**src/rtl/adc_sample_fifo.sv**
```systemverilog
// Captures ADC samples on in_irq into a first-word-fall-through FIFO with valid/ready output.
// Define ADC_FIFO_AVG_EN to push one truncated average per 2^AVG_LOG2 captured samples.
module adc_sample_fifo #(
  parameter int unsigned DW         = 12,
  parameter int unsigned DEPTH_LOG2 = 4,
  parameter int unsigned AVG_LOG2   = 2
) (
  input  logic                  clk,
  input  logic                  rst,
  input  logic [DW-1:0]         in_data,
  input  logic                  in_irq,
  output logic [DW-1:0]         out_data,
  output logic                  out_valid,
  input  logic                  out_ready,
  output logic [DEPTH_LOG2:0]   level,
  output logic                  overflow,
  input  logic                  clr_ovf
);

  localparam int unsigned DEPTH = 1 << DEPTH_LOG2;
  localparam int unsigned PW    = DEPTH_LOG2 + 1;

  logic [DW-1:0] mem [DEPTH];
  logic [PW-1:0] wr_ptr;
  logic [PW-1:0] rd_ptr;
  logic          push;
  logic [DW-1:0] push_data;
  logic          empty;
  logic          full;
  logic          pop;
  logic          wr_en;

`ifdef ADC_FIFO_AVG_EN
  localparam int unsigned AW = DW + AVG_LOG2;

  logic [AW-1:0]       acc;
  logic [AW-1:0]       acc_sum;
  logic [AVG_LOG2-1:0] cnt;

  assign acc_sum   = acc + AW'(in_data);
  assign push      = in_irq && (cnt == '1);
  assign push_data = DW'(acc_sum >> AVG_LOG2);

  // Accumulator restarts after every completed group, whether or not the push was accepted
  always_ff @(posedge clk or posedge rst) begin
    if (rst) begin
      acc <= '0;
      cnt <= '0;
    end else if (in_irq) begin
      if (cnt == '1) begin
        acc <= '0;
        cnt <= '0;
      end else begin
        acc <= acc_sum;
        cnt <= cnt + 1'b1;
      end
    end
  end
`else
  assign push      = in_irq;
  assign push_data = in_data;

  // AVG_LOG2 only matters when averaging is built in
  if (AVG_LOG2 > 0) begin : g_avg_disabled
  end
`endif

  assign empty     = (wr_ptr == rd_ptr);
  assign full      = (wr_ptr[PW-1] != rd_ptr[PW-1]) &&
                     (wr_ptr[PW-2:0] == rd_ptr[PW-2:0]);
  assign out_valid = !empty;
  assign pop       = out_valid && out_ready;
  // A pop in the same cycle frees the slot a full FIFO would otherwise reject
  assign wr_en     = push && (!full || pop);
  assign level     = wr_ptr - rd_ptr;
  assign out_data  = out_valid ? mem[rd_ptr[PW-2:0]] : '0;

  always_ff @(posedge clk) begin
    if (wr_en) mem[wr_ptr[PW-2:0]] <= push_data;
  end

  always_ff @(posedge clk or posedge rst) begin
    if (rst) begin
      wr_ptr <= '0;
      rd_ptr <= '0;
    end else begin
      if (wr_en) wr_ptr <= wr_ptr + 1'b1;
      if (pop)   rd_ptr <= rd_ptr + 1'b1;
    end
  end

  // Sticky drop flag; a new drop outranks a clear in the same cycle
  always_ff @(posedge clk or posedge rst) begin
    if (rst) begin
      overflow <= 1'b0;
    end else if (push && full && !pop) begin
      overflow <= 1'b1;
    end else if (clr_ovf) begin
      overflow <= 1'b0;
    end
  end

endmodule

```
**config.mk**
```make
export PLATFORM = asap7
export DESIGN_NAME = adc_sample_fifo
export DESIGN_NICKNAME = d
export VERILOG_FILES = /design/src/rtl/adc_sample_fifo.sv
export SDC_FILE = /design/constraint.sdc
export NUM_CORES = 1
export LEC_CHECK = 0
export ABC_AREA = 1
export BUFFER_PORTS_ARGS = -buffer_cell BUFx2_ASAP7_75t_R
export CAP_MARGIN = 40
export CORE_UTILIZATION = 55
export CORNER = WC
export CTS_BUF_LIST = BUFx8_ASAP7_75t_R
export DETAILED_ROUTE_END_ITERATION = 10
export PLACE_DENSITY = 0.74
export RECOVER_POWER = 50
export SLEW_MARGIN = 20
export SYNTH_ARGS = -nofsm -noshare
export SYNTH_HDL_FRONTEND = slang
export SYNTH_SLANG_ARGS = --single-unit
```
**constraint.sdc**
```tcl
# times in ps, capacitances in fF
create_clock -name clk -period 860 [get_ports clk]
set_input_delay 0 -clock clk [delete_from_list [all_inputs] [get_ports clk]]
set_output_delay 0 -clock clk [all_outputs]
set_load 1 [all_outputs]
```
Word-level counts from Yosys, hierarchy flattened. Memory sizes are Yosys's and may differ from the RTL's. Cells that the tools add are included.

Add/sub/neg operators: 3. Equal/unequal tests: 3. Multiplexer cells: 5. Reduce and logical (&&, ||, !) cells: 10.

Operators with widths (count): 12-bit 2-to-1 mux (1); 5-bit by 1-bit adder with 5-bit output (second input constant) (2); 5-bit == test (1); 1-bit logical AND (5); 5-bit subtractor (1); 4-bit == test (1); 1-bit 2-to-1 mux (4); 1-bit logical NOT (3); 2-bit nonzero test (1); 1-bit logical OR (1); 1-bit != test (1).

Bits in registers: 11. Bits in writable memories: 192. Input port bits: 17. Output and inout bits: 19. Logic and storage cells: 25. Memories: 1.

Memories: mem (words 16, width 12, rd ports 1, clocked after Yosys merged registers in 0, write ports 1, RTL line 23) `logic [DW-1:0] mem [DEPTH];`.

Logic depth before layout (Yosys ltp). Gate-level depths: netlist (run 1).

Depth after elaboration: 7. Gate-level depth with buffers: 10. Gate-level depth less buffers: 7.

Least setup slack after synthesis (run 1). Ideal clock, no wire load.

Path type: reg-to-output. Start point: register rd_ptr[0]. End point: output level[3]. Arrival time: 464.8 ps. Data required time: 860.0 ps. Path slack: 395.2 ps. Cell stages (with the launch flop): 8. Cells stage by stage: DFFASRHQNx1 > BUFx2 > BUFx2 > BUFx2 > NOR2x1 > FAx1 > FAx1 > XOR2x2.

Cells in the longest elaborated chain, start to end: 1.

RTL lines: start: declaration (RTL line 25) `logic [PW-1:0] rd_ptr;`; start signal: assignment (RTL line 88) `if (pop) rd_ptr <= rd_ptr + 1'b1;`; 5-bit subtractor (RTL line 75) `assign level = wr_ptr - rd_ptr;`; end: declaration (RTL line 15) `output logic [DEPTH_LOG2:0] level,`.

Every way passes these cells.

Final worst setup path (run 1). Ends and elaborated chain as after synthesis.

==> impl_results.md, run 1 <==
- Worst Clk Skew: 6.41 ps
- FP Rows: around 70
- Levels on crit path: 7
- Die Area: roughly 440 sq um
- Clock network power share: 13.8%
- Hold_ws: -3.18 ps
- CP bufs+invs: 3
- First-pass GRT wire length: about 6300 microns
- Gate Count Post-Synth: between 1500 and 2000
- Util after Layout: just under 60%
- Reg2reg start: rd_ptr[2]
- M4 Routed Length: about 430 microns
- Vias/cell: about 7.5
- Switching pwr: 0.000595 W
- Failing checks: hold timing, slew limit
- Post-route ant nets: 0
- Die H: about 21 microns
- Htree depth: 1
- Data arrival time of the critical path: ~790 ps
- R2R Setup Slk: between 90 and 100 ps
- Critical Path RT: about 860 ps
- Tcrit/Tclk final: between 90% and 100%
- Core Area: 351 sq um
- M2 WL: between 1500 and 2000 microns
- Via count of the first global-routing pass: roughly 12000
- Status: finished, violations left
- IO Port Bufs: 35
- Syn. warnings: 1
- Nature of the critical path endpoint: output port
- Most used cell, CP: FAx1
- Post-synthesis sequential area ratio: 30.6%
- Largest net degree at the start of global routing: 71
- Grt total ovfl: 0
- Worst vdd ir: between 0.002 and 0.0025 V
- Critical Path, Cell by Cell: BUFx3 -> BUFx5 -> NOR2x1 -> FAx1 -> FAx1 -> XOR2x2 -> BUFx2
- Max Fclk: between 1 and 1.5 GHz
- Worst setup SP type: register
- Die width: roughly 21 microns
- ANT cells: 0
- M3 WL post-DR: between 2000 and 2500 microns
- Final setup viols: 0
- Reg2Reg Depth: 9
- Commonest non-fill, non-tap cell in the layout: NAND2x1
- Cell area after synthesis: 196 sq um
- Commonest cells after routing, fill and taps aside: NAND2x1 (309), OAI21x1 (270), INVx1 (231)
- Hpwl dp: approximately 2700 microns
- Crit path max fanout: 61
- First-pass DRT Iterations: 6
- CP Launch Point: rd_ptr[0]
- Number of synthesized register bits: slightly above 200
- Min-delay worst type: input pin to register
- Final Hold Fails: 4
- Clock buffer depth: 3
- Synth top area share: 28.5%
- R2R Path End: mem[4][5]
- DR iter-0 viols: 189
- Tot GR Track Use: 11.4%
- Clock transition at path regs: 22 ps
- Headroom to the max-slew limit: -76.4%
- Vias: 13000
- Slowest CP cell: BUFx5
- Share of layout cells above drive strength 1: ~14%
- Syn Area/Cell: about 0.13 sq um
- Clock Sinks: a little over 200
- Ports: 36
- Worst-skew pair later-pin latency: around 120 ps
- Worst Tran Pin Value: 564 ps
- Nets: 1586
- Top Metal Used: M6
- Final wirelength: just over 4000 microns
- Post-CTS Setup Repair Bufs: 0
- Detailed-route wire length per cell: approximately 2.4 microns
- Delay-heaviest family, CP: buffers and inverters
- Switching share of total power: 42.4%
- Final TNS setup: 0 ps
- Combinational fraction of design power: a little over half
- Setup CP Type: register to output port
- PwrDens: between 6000 and 7000 nW/um^2
- Unrepaired setup endpoints after global routing: no
- CTS tree: done
- DR DRC count: 0
- Min Tclk post-route: slightly below 800 ps
- CP peak stage delay: between 100 and 150 ps
- CTS Buf Count: 27
- Starting Density: a little under three fifths
- Max_cap viols: 0
- Lkg Pwr: just under 2000 nW
- Final Max Slew Viols: 97
- RD Place Congestion: ~0.57
- Synth cell types: 27
- CTS root buffer: BUFx8
- Yosys top cell by area: DFFHQNx1
- Area Growth Syn to Fin: 3.56%
- Dominant cells by area after synthesis: DFFHQNx1 (28%), OAI21x1 (16%), NAND3x1 (16%)
- Crit path to: level[3]
- Internal power: approximately 0.00081 W
- Sequential power share: 31.9%
metrics by stage:
stage	hold slack, ps	setup WS, ps	instances	instance area [sq um]	power, W
after floorplan	7.64	395	1580	197	0.00112
after global placement	39.6	189	1636	193	0.00120
after detailed placement	40.9	193	1636	193	0.00121
after CTS	2.52	63.1	1715	202	0.00140
after global routing	2.19	30.0	1726	203	0.00145
final	-3.18	65.0	1726	203	0.00140
what timing repair did:
action | in CTS | in global routing
endpoints found under the hold margin | 117 | 0
resized for setup | 0 | 0
hold buffers | 29 | 0
worst min-delay path by stage:
stage / from / cells past startpoint / to
final: in_data[4] / 3 / mem[13][4]
after global routing: in_data[4] / 3 / mem[12][4]
after CTS: in_data[2] / 3 / mem[4][2]
after detailed placement: clr_ovf / 3 / overflow
after global placement: clr_ovf / 3 / overflow
after floorplan: rst / 1 / overflow
worst reg2reg max path, stage delays in order, from the launching register on:
cell	delay (ps)
DFFASRHQNx1	103
BUFx2	84
XNOR2x1	55
NAND2x1	27
NOR2x1	34
AOI21x1	53
BUFx2	260
NAND3x1	64
BUFx2	51
NAND2x1	15
power by group through the flow:
stage          Sequential (W)  Clock [W]  Combinational [W]
2_1_floorplan        0.000445          0           0.000674
3_3_place_gp         0.000455          0           0.000746
3_5_place_dp         0.000456          0           0.000751
4_1_cts              0.000448   0.000194           0.000757
5_1_grt              0.000452   0.000202           0.000800
6_report             0.000448   0.000194           0.000761
flip-flops by register name, indices dropped and copies added (netlist names):
| signal | flops |
|---|---|
| mem | 192 |
| rd_ptr | 5 |
| wr_ptr | 5 |
| overflow | 1 |
synth_stat cells, drive strengths merged:
master     instances
NAND2            309
OAI21            270
INV              223
DFFHQN           192
NAND3            192
BUF              158
AOI21             62
AO21              49
OA21              48
NOR2              14
AND3              12
XOR2              12
DFFASRHQN         11
AND2               7
XNOR2              6
FA                 2
AO32               1
MAJ                1
TIEHI              1
layout make-up:
| class | count | area, sq um |
|---|---|---|
| inverter | 223 | 9.86 |
| tap | 138 | 4.02 |
| clock buffer | 35 | 6.12 |
| clock inverter | 15 | 0.773 |
| tie | 11 | 0.481 |
| sequential | 203 | 60.2 |
| fill | 1886 | 148 |
| timing repair buffer | 116 | 9.89 |
| multi-input combinational | 985 | 112 |
metal layers:
| layer | vias to the layer above | global-route usage, % |
|---|---|---|
| M1 | 4961 | - |
| M4 | 60 | 2.38 |
| M6 | 0 | 0 |
| M3 | 730 | 24.1 |
| M7 | - | 0 |
| M5 | 2 | 1.31 |
| M2 | 7259 | 27.3 |
cell families (layout without fill, tap and decap cells):
group | count (synthesis) | count (layout) | synth area share, %
XOR/XNOR | 18 | 18 | 1.48
AO/OA/AOI/OAI | 430 | 430 | 24.4
flip-flops | 203 | 203 | 30.6
other | 1 | 11 | 0.0223
adder cells (fa/ha/maj) | 3 | 3 | 0.275
AND/OR/NAND/NOR | 534 | 534 | 30.9
buffers and inverters | 381 | 389 | 12.3
(Power assumes the default switching activity.)
==> run 2: changes to the inputs <==
==> constraint.sdc (replaced) <==
# times in ps, capacitances in fF
create_clock -name clk -period 920 [get_ports clk]
set_input_delay 0 -clock clk [delete_from_list [all_inputs] [get_ports clk]]
set_output_delay 0 -clock clk [all_outputs]
set_load 1 [all_outputs]
==> run 2 against run 1 <==
Compared with the run above:
- the flow finishes with violations (slew limit)
- first-iteration DRC count down 11%
- worst hold slack better by 4.7 ps
- cell count down 0.29%
- critical endpoint is now mem[14][9]
==> impl_results.md, run 2 (synthesized netlist as in run 1, its figures left out) <==
- RD Place Congestion: 0.581 (was 0.567)
- Data arrival time of the critical path: 890 ps (was 795 ps)
- Max reg flops: 192 (unchanged)
- ANT cells: 0 (unchanged)
- Worst setup SP type: register (unchanged)
- Worst Tran Pin Value: 449 ps (was 564 ps)
- Die width: 20.9 microns (unchanged)
- Nets: 1583 (was 1586)
- Tcrit/Tclk final: between 80 and 90%
- Final TNS setup: 0 ps (unchanged)
- CTS Buf Count: 27 (unchanged)
- Post-route ant nets: 0 (unchanged)
- Fillers: 1903 (was 1886)
- Final wirelength: 4140 microns (about the same)
- Worst Clk Skew: 7.13 ps (was 6.41 ps)
- Unrepaired setup endpoints after global routing: no (unchanged)
- Via count of the first global-routing pass: 11700 (about the same)
- Final instance area: 204 sq um (was 203 sq um)
- Ports: 36 (unchanged)
- Worst-skew pair later-pin latency: 117 ps (was 118 ps)
- Area Growth Syn to Fin: 3.93% (was 3.56%)
- Htree depth: 1 (unchanged)
- FP Rows: 69 (unchanged)
- Commonest non-fill, non-tap cell in the layout: NAND2x1 (unchanged)
- Largest net degree at the start of global routing: 79 (was 71)
- CP peak stage delay: 220 ps (was 149 ps)
- Max_cap viols: 0 (unchanged)
- CP bufs+invs: 2 (was 3)
- Slowest CP cell: BUFx2 (was BUFx5)
- Clock transition at path regs: 22 ps (about the same)
- Headroom to the max-slew limit: -40.4% (was -76.4%)
- Critical Path RT: 1011 ps (was 860 ps)
- Nature of the critical path endpoint: register (was output port)
- Failing checks: slew limit (was hold timing, slew limit)
- Final Hold Fails: 0 (was 4)
- Min Tclk post-route: 798 ps
- Vias: 13000 (about the same)
- Die H: 20.9 microns (unchanged)
- Placed cell area: 193 sq um (about the same)
- IO Port Bufs: 35 (unchanged)
- Commonest cells after routing, fill and taps aside: NAND2x1 (309), OAI21x1 (270), INVx1 (228) (was NAND2x1 (309), OAI21x1 (270), INVx1 (231))
- Grt total ovfl: 0 (unchanged)
- Min-delay worst type: input pin to register (unchanged)
- First-pass GRT wire length: 6350 microns (was 6330 microns)
- Setup CP Type: register to register (was register to output port)
- CTS root buffer: BUFx8 (unchanged)
- Worst vdd ir: 0.00209 V (was 0.00210 V)
- DR iter-0 viols: 168 (was 189)
- Clock Sinks: 203 (unchanged)
- Delay-heaviest family, CP: buffers and inverters (unchanged)
- First-pass DRT Iterations: 4 (was 6)
- Crit path max fanout: 54 (was 61)
- Detailed-route wire length per cell: 2.40 microns (about the same)
- Clock buffer depth: 3 (unchanged)
- Lkg Pwr: 1950 nW (was 1930 nW)
- Tot GR Track Use: 11.4% (about the same)
- Starting Density: 56.0% (unchanged)
- Share of layout cells above drive strength 1: 14.4% (was 14.5%)
- Max Fclk: around 1.3 GHz
- PwrDens: 6470 nW/um^2 (was 6890 nW/um^2)
- Util after Layout: 58.2% (was 58.0%)
- DR DRC count: 0 (unchanged)
- Die Area: 437 sq um (unchanged)
- Vias/cell: 7.55 (was 7.54)
- Hpwl dp: 2670 microns (was 2680 microns)
- Core Area: 351 sq um (unchanged)
- CTS tree: done (unchanged)
- Status: finished, violations left (unchanged)
- Final setup viols: 0 (unchanged)
- Critical Path, Cell by Cell: BUFx2 -> XOR2x2 -> NOR2x1 -> NAND2x1 -> OAI21x1 -> BUFx2 -> OAI21x1 -> NAND2x1 (was BUFx3 -> BUFx5 -> NOR2x1 -> FAx1 -> FAx1 -> XOR2x2 -> BUFx2)
- Post-cts resize count: 0 (unchanged)
- Final Max Slew Viols: 91 (was 97)
-- run 2: cell count changes in the layout (fill, tap and decap cells not counted), moves of 2 or more --
cell and change:
BUFx16f +3, BUFx3 -7, BUFx8 +2, INVx1 -3
BUFx6f +4, BUFx5 -2, BUFx4f -3
-- run 2: through the flow --
stage / power (W) / setup slack, ps / std cells / hold slack, ps
after floorplan: 0.00105 / 455 / 1580 / 7.64
after global placement: 0.00112 / 294 / 1632 / 44.5
after detailed placement: 0.00113 / 282 / 1636 / 42.2
after CTS: 0.00131 / 197 / 1713 / 2.84
after global routing: 0.00137 / 96.3 / 1721 / 3.55
final: 0.00132 / 122 / 1721 / 1.51
-- run 2: timing repair --
action / in CTS / in global routing
setup buffers: 0 / 0
hold buffers: 29 / 0
hold endpoints to repair: 107 / 0
-- run 2: area by class of cell --
| type | count | area [sq um] | area share [%] |
|---|---|---|---|
| clock buffer | 37 | 6.47 | 3.17 |
| timing repair buffer | 113 | 10.5 | 5.15 |
| clock inverter | 11 | 0.539 | 0.264 |
| tap | 138 | 4.02 | 1.97 |
| multi-input combinational | 985 | 112 | 54.9 |
| inverter | 223 | 9.84 | 4.82 |
| sequential | 203 | 60.2 | 29.5 |
| tie | 11 | 0.481 | 0.236 |
-- run 2: worst paths after layout --
kind,from,endpoint,slack (ps),cells past startpoint
min reg2reg,mem[11][11],mem[11][11],92,3
max in group asynchronous,rst,wr_ptr[4],858,7
max reg2reg,rd_ptr[2],mem[14][9],122,8
min in group asynchronous,rst,overflow,30,7
max,rd_ptr[2],mem[14][9],122,8
min,in_data[4],mem[12][4],2,5
-- run 2: worst min-delay path: cells and delay by family --
family / cells / cell delay, ps
buffers and inverters: 3 / 98
and+or+nand+nor: 2 / 40
-- run 2: power breakdown --
part,switching (W),internal (W),leakage [nW]
clock network,0.0000760,0.000108,127
logic,0.000443,0.000274,1240
registers,0.0000351,0.000383,580
-- run 2: metal layers --
| layer | wire length, microns | up-vias | track usage (%) |
|---|---|---|---|
| M7 | 0 | - | 0 |
| M4 | 390 | 66 | 1.44 |
| M2 | 1590 | 7293 | 28.3 |
| M5 | 71 | 0 | 1.41 |
| M6 | 0 | 0 | 0 |
| M1 | - | 4951 | - |
| M3 | 2090 | 683 | 23.9 |
==> run 3: changes to the inputs <==
--- a/config.mk
+++ b/config.mk
@@ -5,14 +5,13 @@
 export SDC_FILE = /design/constraint.sdc
 export NUM_CORES = 1
 export LEC_CHECK = 0
-export ABC_AREA = 1
 export BUFFER_PORTS_ARGS = -buffer_cell BUFx2_ASAP7_75t_R
 export CAP_MARGIN = 40
-export CORE_UTILIZATION = 55
+export CORE_UTILIZATION = 31
 export CORNER = WC
 export CTS_BUF_LIST = BUFx8_ASAP7_75t_R
 export DETAILED_ROUTE_END_ITERATION = 10
-export PLACE_DENSITY = 0.74
+export MAX_ROUTING_LAYER = M5
 export RECOVER_POWER = 50
 export SLEW_MARGIN = 20
 export SYNTH_ARGS = -nofsm -noshare
==> run 3 against run 2 <==
Compared with the run above:
- via count fell by 22%
- power fell by 6.8%
- core utilization fell by 24 points
- critical path type unchanged
- cell count fell by 23%
- die area rose by 28%
- synthesized cell count fell by 29%
- critical path depth fell by 3
- setup slack improved by 47 ps
- flip-flop and latch count did not move
- global-route usage fell by 2.0 points
- cell area fell by 24%
- sequential power rose by 11%
- the run now ends clean
==> impl_results.md, run 3 <==
- First-pass DRT Iterations: 4 (unchanged)
- Final setup viols: 0 (unchanged)
- Starting Density: 31.5% (was 56.0%)
- Reg2reg start: wr_ptr[1] (was rd_ptr[2])
- CTS Buf Count: 26 (was 27)
- Clock transition at path regs: 22 ps (about the same)
- Headroom to the max-slew limit: 4.17% (was -40.4%)
- Critical Path RT: 1027 ps (was 1011 ps)
- First-pass GRT wire length: 5110 microns (was 6350 microns)
- Min Tclk post-route: 752 ps (was 798 ps)
- Post-route ant nets: 0 (unchanged)
- Final wirelength: 3450 microns (was 4140 microns)
- Commonest cells after routing, fill and taps aside: NAND2x1 (228), OA21x2 (209), DFFHQNx1 (192) (was NAND2x1 (309), OAI21x1 (270), INVx1 (228))
- Clock network power share: 14.2% (was 13.9%)
- Synth top area share: 38.5% (was 28.5%)
- Async S/R FF share, synth: 5.42% (unchanged)
- Clock buffer depth: 3 (unchanged)
- Final TNS setup: 0 ps (unchanged)
- Die H: 23.7 microns (was 20.9 microns)
- Vias/cell: 7.63 (was 7.55)
- Worst Clk Skew: 6.21 ps (was 7.13 ps)
- Synth cell types: 35 (was 27)
- CP peak stage delay: 172 ps (was 220 ps)
- Gate Count Post-Synth: 1109 (was 1570)
- Max Fclk: 1.33 GHz (was 1.25 GHz)
- Switching pwr: 0.000415 W (was 0.000554 W)
- Largest net degree at the start of global routing: 73 (was 79)
- DR iter-0 viols: 207 (was 168)
- Number of synthesized register bits: 203 (unchanged)
- RD Place Congestion: 0.614 (was 0.581)
- Post-CTS Setup Repair Bufs: 0 (unchanged)
- Worst-skew pair later-pin latency: 116 ps (was 117 ps)
- Dominant cells by area after synthesis: DFFHQNx1 (39%), OA21x2 (15%), NAND2x1 (14%) (was DFFHQNx1 (28%), OAI21x1 (16%), NAND3x1 (16%))
- Crit path to: mem[3][7] (was mem[14][9])
- Max reg flops: 192 (unchanged)
- Die width: 23.7 microns (was 20.9 microns)
- Unrepaired setup endpoints after global routing: no (unchanged)
- Post-CTS Hold Buffers: 47 (was 29)
- Slowest CP cell: AO21x1 (was BUFx2)
- Internal power: 0.000814 W (was 0.000765 W)
- DR DRC count: 0 (unchanged)
- Worst setup SP type: register (unchanged)
- Final Max Slew Viols: 0 (was 91)
- Area Growth Syn to Fin: 7.08% (was 3.93%)
- Nature of the critical path endpoint: register (unchanged)
- Hold Path Depth: 5 (unchanged)
- Hpwl dp: 2020 microns (was 2670 microns)
- Cell area after synthesis: 145 sq um (was 196 sq um)
- CTS root buffer: BUFx8 (unchanged)
- CP Launch Point: wr_ptr[1] (was rd_ptr[2])
- IO Port Bufs: 35 (unchanged)
- Vias: 10100 (was 13000)
- Status: completed (was finished, violations left)
- Post-synthesis sequential area ratio: 41.4% (was 30.6%)
- Worst vdd ir: 0.00315 V (was 0.00209 V)
- Worst Tran Pin Value: 307 ps (was 449 ps)
- Die Area: 559 sq um (was 437 sq um)
- Grt total ovfl: 0 (unchanged)
- Combinational fraction of design power: 47.8% (was 54.4%)
- Lkg Pwr: 1680 nW (was 1950 nW)
- Syn Area/Cell: 0.131 sq um (was 0.125 sq um)
- Tcrit/Tclk final: 81.7% (was 86.8%)
- Data arrival time of the critical path: 858 ps (was 890 ps)
- R2R Path End: mem[3][7] (was mem[14][9])
- Top cells by count, synth: NAND2x1 (228), OA21x2 (209), DFFHQNx1 (192) (was NAND2x1 (309), OAI21x1 (270), INVx1 (222))
- Via count of the first global-routing pass: 8590 (was 11700)
- Pwr Total: 0.00123 W (was 0.00132 W)
- Core Area: 461 sq um (was 351 sq um)
- Nets: 1166 (was 1583)
- Top-count cell post-synth: NAND2x1 (unchanged)
- Min-delay worst type: input pin to register (unchanged)
- Post-cts resize count: 0 (unchanged)
- Share of layout cells above drive strength 1: 41.0% (was 14.4%)
- PwrDens: 7910 nW/um^2 (was 6470 nW/um^2)
- Synth Flop Type: DFFHQNx1 (unchanged)
- ANT cells: 0 (unchanged)
- Detailed-route wire length per cell: 2.60 microns (was 2.40 microns)
- Clock Sinks: 203 (unchanged)
- Reg2Reg Depth: 5 (was 8)
- Commonest non-fill, non-tap cell in the layout: NAND2x1 (unchanged)
- CTS tree: done (unchanged)
- FP Rows: 79 (was 69)
- Htree depth: 1 (unchanged)
- R2R Setup Slk: 168 ps (was 122 ps)
- Final Hold Fails: 0 (unchanged)
- Sequential power share: 38.0% (was 31.7%)
- Max_cap viols: 0 (unchanged)
- Switching share of total power: 33.8% (was 41.9%)
- Setup CP Type: register to register (unchanged)
- Syn. warnings: 1 (unchanged)
- Ports: 36 (unchanged)
- Crit path max fanout: 24 (was 54)
- Critical Path, Cell by Cell: XNOR2x2 -> AND4x1 -> AO21x1 -> NOR2x1 -> OA21x2 (was BUFx2 -> XOR2x2 -> NOR2x1 -> NAND2x1 -> OAI21x1 -> BUFx2 -> OAI21x1 -> NAND2x1)
- Yosys top cell by area: DFFHQNx1 (unchanged)
- Tot GR Track Use: 9.45% (was 11.4%)
==> run 3: critical path, delay by kind of cell, from the launching register on <==
family,cells,cell delay [ps]
and+or+nand+nor,2,271
AOI/OAI and AO/OA,2,241
DFF,1,151
xor gates and xnor gates,1,66
==> run 3: metal layers <==
| metal | up-vias | routed length [microns] | track usage, % |
|---|---|---|---|
| M5 | 0 | 65 | 1.12 |
| M1 | 3788 | - | - |
| M3 | 544 | 1510 | 13.1 |
| M4 | 54 | 325 | 1.69 |
| M6 | 0 | 0 | - |
| M2 | 5722 | 1550 | 19.6 |
| M7 | - | 0 | - |
==> run 3: layout make-up <==
type / instances / area, sq um
fill: 2207 / 305
clock inverter: 14 / 0.700
timing repair buffer: 112 / 8.35
sequential: 203 / 60.2
clock buffer: 34 / 5.95
multi-input combinational: 722 / 72.2
tap: 158 / 4.61
tie: 11 / 0.481
inverter: 71 / 3.15
==> run 3: logic make-up (layout without fill, tap and decap cells) <==
family | Yosys count | after routing | share of synthesized area (%)
AO/OA/AOI/OAI | 339 | 339 | 25.1
XOR/XNOR | 14 | 14 | 1.58
adder cells (fa/ha/maj) | 4 | 4 | 0.461
buffers and inverters | 183 | 231 | 8.83
flip-flops | 203 | 203 | 41.4
other | 1 | 11 | 0.0301
AND/OR/NAND/NOR | 365 | 365 | 22.6
==> run 3: stage by stage <==
stage / area, sq um / std cells / utilization [%] / hold slack (ps) / worst slack, ps
2_1_floorplan: 146 / 1119 / - / 7.64 / 463
3_3_place_gp: 145 / 1224 / 31.5 / 44.2 / 299
3_5_place_dp: 145 / 1224 / 31.5 / 41.6 / 286
4_1_cts: 155 / 1319 / 33.7 / 0.0570 / 173
5_1_grt: 156 / 1325 / 33.8 / 1.74 / 145
6_report: 156 / 1325 / 33.8 / 4.74 / 168
==> run 3: worst min path at each step <==
stage	start	to	slack, ps
2_1_floorplan	rst	overflow	8
3_3_place_gp	rst	rd_ptr[4]	44
3_5_place_dp	clr_ovf	overflow	42
4_1_cts	out_ready	rd_ptr[0]	0.06
5_1_grt	in_irq	overflow	2
6_report	in_irq	overflow	5
==> run 3: power groups by stage <==
stage | Clock (W) | Sequential (W) | Combinational [W]
2_1_floorplan | 0 | 0.000466 | 0.000516
3_5_place_dp | 0 | 0.000474 | 0.000580
3_3_place_gp | 0 | 0.000474 | 0.000579
6_report | 0.000175 | 0.000467 | 0.000588
4_1_cts | 0.000177 | 0.000467 | 0.000587
5_1_grt | 0.000184 | 0.000474 | 0.000618
